**src/rtl/mem_bus_ctrl.sv**
```systemverilog
// Memory bus controller: ROM/RAM/IO decode, per-region wait states, external strobes, IO page.
// Optional cycle timer and snapshot register are built only when MEM_BUS_TIMER_EN is defined.
module mem_bus_ctrl #(
    parameter int unsigned ADR_TOP = 15,
    parameter int unsigned ROM_WS  = 1,
    parameter int unsigned RAM_WS  = 1,
    parameter int unsigned IO_WS   = 0,
    parameter logic [7:0]  IO_PAGE = 8'hFF
) (
    input  logic             clk,
    input  logic             rst,
    input  logic             m_req,
    input  logic             m_wr,
    input  logic [ADR_TOP:0] m_addr,
    input  logic [7:0]       m_outdata,
    output logic [7:0]       m_indata,
    output logic             m_wait,
    output logic [ADR_TOP:0] ext_addr,
    output logic [7:0]       ext_wdata,
    input  logic [7:0]       ext_rdata,
    output logic             rom_ce_n,
    output logic             ram_ce_n,
    output logic             ext_oe_n,
    output logic             ext_we_n,
    input  logic [7:0]       gpio_in,
    output logic [7:0]       gpio_out
);

    localparam int unsigned CW        = 4;
    localparam int unsigned RAM_WR_WS = (RAM_WS < 1) ? 1 : RAM_WS;

    logic          is_io;
    logic          is_rom;
    logic          is_ram;
    logic [CW-1:0] ws;
    logic [CW-1:0] cnt;
    logic          done;
    logic          io_wr;
    logic [1:0]    reg_sel;
    logic [7:0]    gpio_meta;
    logic [7:0]    gpio_sync;
    logic [7:0]    timer_lo;
    logic [7:0]    snap_val;
    logic [7:0]    io_rdata;

    // Region decode; the IO page overrides the RAM half.
    assign is_io  = (m_addr[ADR_TOP -: 8] == IO_PAGE);
    assign is_rom = ~is_io & ~m_addr[ADR_TOP];
    assign is_ram = ~is_io &  m_addr[ADR_TOP];

    always_comb begin
        ws = CW'(IO_WS);
        if (is_rom)
            ws = CW'(ROM_WS);
        else if (is_ram)
            ws = m_wr ? CW'(RAM_WR_WS) : CW'(RAM_WS);
    end

    assign m_wait  = m_req & (cnt != ws);
    assign done    = m_req & ~m_wait;
    assign io_wr   = done & m_wr & is_io;
    assign reg_sel = m_addr[1:0];

    assign ext_addr  = m_addr;
    assign ext_wdata = m_outdata;
    assign rom_ce_n  = ~(m_req & is_rom);
    assign ram_ce_n  = ~(m_req & is_ram);
    assign ext_oe_n  = ~(m_req & ~m_wr & ~is_io);
    assign ext_we_n  = ~(m_req & m_wr & is_ram & ~m_wait);

    // Counter clears on every completion so back-to-back accesses restart at zero.
    always_ff @(posedge clk or negedge rst) begin
        if (!rst)
            cnt <= '0;
        else if (!m_req || done)
            cnt <= '0;
        else
            cnt <= cnt + CW'(1);
    end

    always_ff @(posedge clk or negedge rst) begin
        if (!rst) begin
            gpio_out  <= '0;
            gpio_meta <= '0;
            gpio_sync <= '0;
        end else begin
            gpio_meta <= gpio_in;
            gpio_sync <= gpio_meta;
            if (io_wr && reg_sel == 2'd0)
                gpio_out <= m_outdata;
        end
    end

`ifdef MEM_BUS_TIMER_EN
    logic        io_rd;
    logic [15:0] timer;
    logic [7:0]  snap;

    assign io_rd = done & ~m_wr & is_io;

    // Reading the low byte captures the high byte from the same pre-increment value.
    always_ff @(posedge clk or negedge rst) begin
        if (!rst) begin
            timer <= '0;
            snap  <= '0;
        end else begin
            if (io_wr && reg_sel == 2'd2)
                timer <= '0;
            else
                timer <= timer + 16'd1;
            if (io_rd && reg_sel == 2'd2)
                snap <= timer[15:8];
        end
    end

    assign timer_lo = timer[7:0];
    assign snap_val = snap;
`else
    assign timer_lo = 8'h00;
    assign snap_val = 8'h00;
`endif

    always_comb begin
        io_rdata = 8'h00;
        case (reg_sel)
            2'd0: io_rdata = gpio_out;
            2'd1: io_rdata = gpio_sync;
            2'd2: io_rdata = timer_lo;
            2'd3: io_rdata = snap_val;
            default: io_rdata = 8'h00;
        endcase
    end

    always_comb begin
        m_indata = 8'h00;
        if (m_req && !m_wr)
            m_indata = is_io ? io_rdata : ext_rdata;
    end

endmodule

```
**config.mk**
```make
export PLATFORM = asap7
export DESIGN_NAME = mem_bus_ctrl
export DESIGN_NICKNAME = d
export VERILOG_FILES = /design/src/rtl/mem_bus_ctrl.sv
export SDC_FILE = /design/constraint.sdc
export NUM_CORES = 1
export LEC_CHECK = 0
export ABC_CLOCK_PERIOD_IN_PS = 800
export BUFFER_PORTS_ARGS = -buffer_cell BUFx3_ASAP7_75t_R
export CORE_MARGIN = 1.2
export CORE_UTILIZATION = 45
export CORNER = TC
export CTS_CLUSTER_DIAMETER = 30
export CTS_CLUSTER_SIZE = 8
export DETAILED_ROUTE_END_ITERATION = 10
export HOLD_SLACK_MARGIN = 2.0
export MAX_ROUTING_LAYER = M5
export PLACE_DENSITY = 0.82
export SLEW_MARGIN = 20
export SYNTH_ARGS = -nofsm -noshare
export SYNTH_HDL_FRONTEND = slang
export SYNTH_SLANG_ARGS = --single-unit
```
**constraint.sdc**
```tcl
# times in ps, capacitances in fF
create_clock -name clk -period 800 [get_ports clk]
set_input_delay 240 -clock clk [delete_from_list [all_inputs] [get_ports clk]]
set_output_delay 240 -clock clk [all_outputs]
set_load 1 [all_outputs]
```
### After elaboration in Yosys (flattened, before gate mapping)

Index checks and enable logic that the tools add are counted.

* input port bits: 44
* flip-flop bits (word level): 28
* output and inout bits: 45

* equality and inequality tests: 5
* bitwise gates (word level): 21
* add/subtract/negate cells: 1
* muxes and demuxes: 6
* reductions and logical operators: 7

Operators with widths (number)
* $pmux 8 s3: 1
* $mux 8: 2
* $and 1x1->1: 13
* $eq 8x8->1 const B: 1
* $mux 4: 2
* $not 1->1: 8
* $add 4x1->4 const B: 1
* $eq 2x2->1 const B: 2
* $ne 4x4->1: 1
* $eq 2x1->1 const B: 1
* $logic_and 1x1->1: 2
* $logic_not 1->1: 2
* $logic_not 2->1: 1
* $reduce_or 2->1: 1
* $logic_or 1x1->1: 1
* $mux 1: 1

### Longest topological paths before layout

Gate-level depths: netlist of the first run.

* word-level depth: 12
* depth in mapped cells: 5
* mapped depth without buffers: 4

### Least setup slack after synthesis of the first run

Ideal clock, no wire load.

* kind: input -> output
* from: input port m_addr[10]
* to: output port m_wait
* cell stages on the path: 5
* arrival time: 391.2 ps
* path slack: 168.8 ps
* path buffers: 1
* cells stage by stage: AND4x1 > AND2x4 > BUFx5 > XNOR2x2 > OA21x2

* longest elaborated chain between the ends: 7
* elaborated cells on any way between the ends: 8
* those cells by class: 2 x eq/ne; 2 x mux; 4 x bitwise

Ends and longest elaborated chain
* start, declared: RTL line 14 `input logic [ADR_TOP:0] m_addr,`
* $eq 8x8->1 (*): RTL line 47 `assign is_io = (m_addr[ADR_TOP -: 8] == IO_PAGE);`
* $not 1->1 (*): RTL line 48, 49
* $and 1x1->1: RTL line 49 `assign is_ram = ~is_io & m_addr[ADR_TOP];`
* $mux 1: RTL line 55 `else if (is_ram)`
* $mux 4 (*): RTL line 53 `if (is_rom)`
* $ne 4x4->1 (*): RTL line 59 `assign m_wait = m_req & (cnt != ws);`
* $and 1x1->1 (*): RTL line 59
* end, declared: RTL line 17 `output logic m_wait,`

Mark *: on every way between the ends. The rest lies on a longest branch, timed or not.

### Final worst setup path of the first run

* from: input port m_addr[10]
* to: output port m_indata[5]

* longest elaborated chain between the ends: 3

Ends and longest elaborated chain
* $eq 8x8->1: RTL line 47
* $mux 8: RTL line 137 `m_indata = is_io ? io_rdata : ext_rdata;`
* $mux 8: RTL line 136 `if (m_req && !m_wr)`
* end, declared: RTL line 16 `output logic [7:0] m_indata,`

Every way passes these cells.

==> run summary, run 1 <==
Final Core Density - 0.631
Leakage - 23.2 nW
Synth Cell Area - 21.8 um^2
Hold Path Depth - 1
Final Max Tran Viols - 0
Clock buffer depth - 2
GRT overflow - 0
Diode count - 0
Synth top area share - 0.488
Crit Path Category - in -> out
Total track usage - 0.0893
Cell mode on critical path - BUFx3
Buffers & Inverters on Critical Path - 2
Synth cell types - 24
Power Dens Cells - 2180 nW/um^2
Drt drc - 0
Setup TNS - 0 ps
Hpwl dp - 389 um
FF+latch count, synth - 28
CP max FO - 12
Iteration count of the initial detailed-routing pass - 2
Crit path largest cell delay - 50 ps
Die W - 9.35 um
Yosys top cell by area - DFFASRHQNx1
Post_cts resized - 0
Gpl congestion - 0.525
Relative slew slack - 0.734
Largest net degree at the start of global routing - 29
Clk root buf - BUFx2
Predominant post-synthesis flop cell - DFFASRHQNx1
Routed length per instance - 1.64 um
Post-Synthesis Cells - 160
M3 Track Usage GR - 0.137
Setup violators final - 0
Critical path data arrival time - 440 ps
CP required - 560 ps
Syn Area/Cell - 0.136 um^2
CTS tree - built
Vias in the first global route - 1603
Worst slew pin tran - 85.2 ps
Clk slew on worst S/H paths - 47 ps
Delay-heaviest family, CP - simple AND/OR/NAND/NOR gates
Status - finished clean
Vias/cell - 5.54
Worst min path class - reg -> reg
I/O Buffers - 76
Worst Setup Start Kind - input port
Final Skew - 5.24 ps
Full die area - 87.5 um^2
HP Start - gpio_meta[0]
Core ar. - 46.3 um^2
Commonest cells post-synth - INVx1 (33), DFFASRHQNx1 (28), BUFx2 (26)
Power, Total - 0.0636 mW
M2 Resource Use GR - 0.149
CTS HTree Levels - 1
RSZ-0062 raised after global routing - no
CTS buffer count - 3
Post-Route WL - 475 um
R2r endpoint - gpio_out[4]
Rows - 25
Flop-to-flop setup slack - 558 ps
Vias - 1602
Ys Warns - 1
First-pass GRT wire length - 763 um
Final net count - 284
Critical path depth - 6
Buffer count from post-CTS setup fixing - 0
Final Hold Viols - 0
# fillers - 272
Hold Crit Endpoint - gpio_sync[0]
Initial cell density of the core - 0.470
Hold_ws - 44.6 ps
Worst reg2reg path startpoint - cnt[1]
Slowest-stage cell, CP - AND4x2
Top post-synthesis cells by area - DFFASRHQNx1 (49%), BUFx2 (8.7%), AND3x1 (8.0%)
Initial DRC count - 32
M4 Use GR - 0.0233
Peak VDD IR - 600 uV
Final period util - 0.850
GRT Max-Usage Layer - M2
Die H - 9.35 um
Share of cells above drive strength 1 - 0.490
Max Fclk - 1.47 GHz
Worst path cell trace - BUFx3, AND4x1, AND2x4, AND4x2, AO221x2, BUFx3
Register area share after synthesis - 0.488
P&R area growth vs syn - 34.4%
ANT nets after route - 0
Ports - 89
Worst-Skew Late Latency - 52 ps
Sink Count - 28
Count leader, synth - INVx1
# Max-Cap Violations - 0
Min Tclk post-route - 680 ps
Endpoint type of the worst setup path - output port
CTS Hold Buffers Added - 0
Post-synthesis async set-or-reset flop share - 1.00
R2r worst-path depth - 4
flip-flops by register name, summed over array words and instances, names as in the netlist:
| register | cells |
|---|---|
| gpio_meta | 8 |
| gpio_sync | 8 |
| cnt | 4 |
| gpio_out | 8 |
cell families after synthesis:
kind of cell           synth area share
buffers and inverters             0.163
AO/OA/AOI/OAI                     0.110
AND/OR/NAND/NOR                   0.215
XOR/XNOR                         0.0221
flip-flops                        0.488
other                           0.00201
worst register-to-register path: stages (launching register included):
cell and delay [ps]:
DFFASRHQNx1 82, AND4x1 44, AND5x2 54, OR2x2 28
OA21x2 21
routing by layer:
layer	vias up	wire (um)	part of all wire
M7	-	0	0
M6	0	0	0
M5	0	24	0.051
M4	42	40	0.084
M3	108	222	0.47
M2	828	187	0.39
M1	624	-	-
stage by stage:
stage / setup WS, ps / instance area [um^2] / instances
5_1_grt: 116 / 29.2 / 289
2_1_floorplan: 169 / 22.9 / 187
3_3_place_gp: 124 / 28.9 / 285
4_1_cts: 121 / 29.2 / 289
3_5_place_dp: 121 / 28.9 / 285
6_report: 120 / 29.2 / 289
final cells by class:
type	count	area, um^2	share of cell area
clock inverters	1	0.0729	0.00249
clock buffers	3	0.219	0.00748
flip-flops and latches	28	10.6	0.363
tie cells	28	1.22	0.0419
inverters	33	1.44	0.0494
repair buffers	76	6.65	0.227
well taps	50	1.46	0.0499
multi-input cells	70	7.55	0.258
worst max-delay path by stage:
stage / to / from / slack, ps
after floorplan: m_wait / m_addr[10] / 169
after global placement: m_indata[3] / m_addr[10] / 124
after detailed placement: m_indata[5] / m_addr[10] / 121
after CTS: m_indata[5] / m_addr[10] / 121
after global routing: m_indata[0] / m_addr[10] / 116
final: m_indata[5] / m_addr[10] / 120
power breakdown:
| group | internal (mW) | switching (mW) | leakage, nW |
|---|---|---|---|
| Clock | 0.00446 | 0.0123 | 0.281 |
| Combinational | 0.00908 | 0.00690 | 18.3 |
| Sequential | 0.0301 | 0.000811 | 4.61 |
placed cells by master, fill, tap and decap left out:
| master | n |
|---|---|
| AND5x1 | 1 |
| NAND2x2 | 1 |
| OR4x1 | 1 |
| INVx1 | 33 |
| BUFx3 | 76 |
| AND2x2 | 3 |
| OR2x2 | 8 |
| INVx3 | 1 |
| NOR2x1 | 1 |
| NAND2x1 | 3 |
| AND5x2 | 1 |
| AO221x2 | 8 |
| XNOR2x2 | 2 |
| AND4x1 | 4 |
| XOR2x2 | 1 |
| AND2x4 | 1 |
| DFFASRHQNx1 | 28 |
| AND3x1 | 20 |
| OA21x2 | 10 |
| AO21x1 | 1 |
| TIEHIx1 | 28 |
| BUFx2 | 3 |
| OR3x1 | 2 |
| AND4x2 | 2 |
Power figures use the tool's default switching activity.
==> run 2, diff against run 1 <==
Settings changed: ABC_CLOCK_PERIOD_IN_PS 800 to 605, CORE_UTILIZATION 45 to 42, PLACE_DENSITY 0.82 to 0.8.
Clock period 800 ps to 605 ps, I/O delays scaled along.
==> run 2 against run 1 <==
Cell count increased by 0.69%. Critical path depth stayed put. Hold slack got worse by 2.2 ps. Power grew 33%. First-iteration DRC count is 31% lower. Clock power rose by 36%. Sequential share of layout area decreased by 0.072 points. Final area is 0.20% higher. Utilization fell by 4.6 points. Via count rose by 0.56%. Count of clock-buffer cells in the layout unchanged. Critical path type unchanged. Critical endpoint is now m_indata[4].
==> run summary, run 2 (synthesis gave the netlist of run 1 again) <==
Final net count - 284
Final Skew - 5.91 ps
Die H - 9.60 um
CP required - 424 ps
Endpoint type of the worst setup path - output port
Clk root buf - BUFx2
Most frequent cells in the layout - BUFx3 (76), INVx1 (33), DFFASRHQNx1 (28), TIEHIx1 (28), AND3x1 (20)
Die W - 9.60 um
# Max-Cap Violations - 0
CTS HTree Levels - 1
Full die area - 92.1 um^2
Total track usage - 0.0845
Final non-filler cell total - 291
CTS buffer count - 3
ANT nets after route - 0
Vias/cell - 5.54
Max Fclk - 1.78 GHz
Worst slew pin tran - 87.3 ps
Multi-input logic area - 7.55 um^2
Placed Instances - 287
Clk slew on worst S/H paths - 47 ps
GRT overflow - 0
Vias in the first global route - 1595
Leakage - 23.2 nW
Iteration count of the initial detailed-routing pass - 3
Crit Path Category - in -> out
P&R area growth vs syn - 34.7%
Largest registers - gpio_meta x8, gpio_out x8, gpio_sync x8
Largest net degree at the start of global routing - 29
Routed length per instance - 1.66 um
Initial DRC count - 22
Vias - 1611
Min Tclk post-route - 563 ps
Status - finished clean
Post_cts resized - 0
Power Dens Cells - 2890 nW/um^2
Final Max Tran Viols - 0
Critical path data arrival time - 381 ps
# fillers - 291
Drt drc - 0
CTS tree - built
Rows - 26
Worst-Skew Late Latency - 53 ps
Core ar. - 50.0 um^2
Hpwl dp - 386 um
Setup TNS - 0 ps
Peak VDD IR - 728 uV
Worst Setup Start Kind - input port
Final Hold Viols - 0
Initial cell density of the core - 0.435
Setup violators final - 0
Gpl congestion - 0.546
Sink Count - 28
First-pass GRT wire length - 744 um
Share of cells above drive strength 1 - 0.490
I/O Buffers - 76
Ports - 89
Worst min path class - reg -> reg
Relative slew slack - 0.727
Buffer count from post-CTS setup fixing - 0
Power, Total - 0.0846 mW
CP max FO - 12
Final period util - 0.930
RSZ-0062 raised after global routing - no
Diode count - 0
Sequential Area - 10.6 um^2
Post-Route WL - 484 um
CTS Hold Buffers Added - 0
Most common cell after layout, fill and taps aside - BUFx3
Clock buffer depth - 2
==> run 2: cell counts in the layout (fill, tap and decap cells not counted) <==
Identical to the previous run, type by type.
==> run 2: worst max-delay path, stage by stage <==
cell and delay [ps]:
BUFx3 14, AND4x1 43, AND2x4 35, AND4x2 50, AO221x2 36, BUFx3 18
==> run 2: worst paths after layout <==
kind / startpoint / endpoint / slack, ps / depth (start not counted)
setup / recovery: m_addr[10] / m_indata[4] / 42 / 6
hold / removal: gpio_meta[0] / gpio_sync[0] / 42 / 1
setup reg to reg: cnt[1] / gpio_out[5] / 365 / 4
hold reg to reg: gpio_meta[0] / gpio_sync[0] / 42 / 1
max in group asynchronous: rst / cnt[0] / 450 / 1
min in group asynchronous: rst / gpio_meta[1] / 125 / 1
==> run 2: per-stage QoR <==
step / setup WS [ps] / utilization / area, um^2 / hold slack [ps]
after detailed placement: 44.1 / 0.580 / 29.0 / 47.0
final: 42.2 / 0.585 / 29.3 / 42.4
after CTS: 42.7 / 0.585 / 29.3 / 42.3
after global placement: 45.5 / 0.580 / 29.0 / 46.7
after global routing: 37.7 / 0.585 / 29.3 / 44.4
after floorplan: 90.8 / - / 22.9 / 46.6
==> run 2: report_power, final <==
group,internal (mW),switching [mW]
clock,0.00590,0.0168
sequential,0.0398,0.00107
combinational,0.0120,0.00903
==> run 2: per-layer routing <==
layer,wire [um],up-vias,part of all wire,GRT usage
M2,179,835,0.37,0.138
M5,27,0,0.056,0.0246
M6,0,0,0,-
M3,206,109,0.43,0.122
M4,71,43,0.15,0.0349
M1,-,624,-,-
M7,0,-,0,-
==> run 2: cell type report <==
class,count,share of cell area
Inverter,33,0.0493
Clock buffer,3,0.00747
Clock inverter,1,0.00249
Timing Repair Buffer,76,0.227
Tap cell,52,0.0518
Tie cell,28,0.0418
Multi-Input combinational cell,70,0.258
Sequential cell,28,0.362
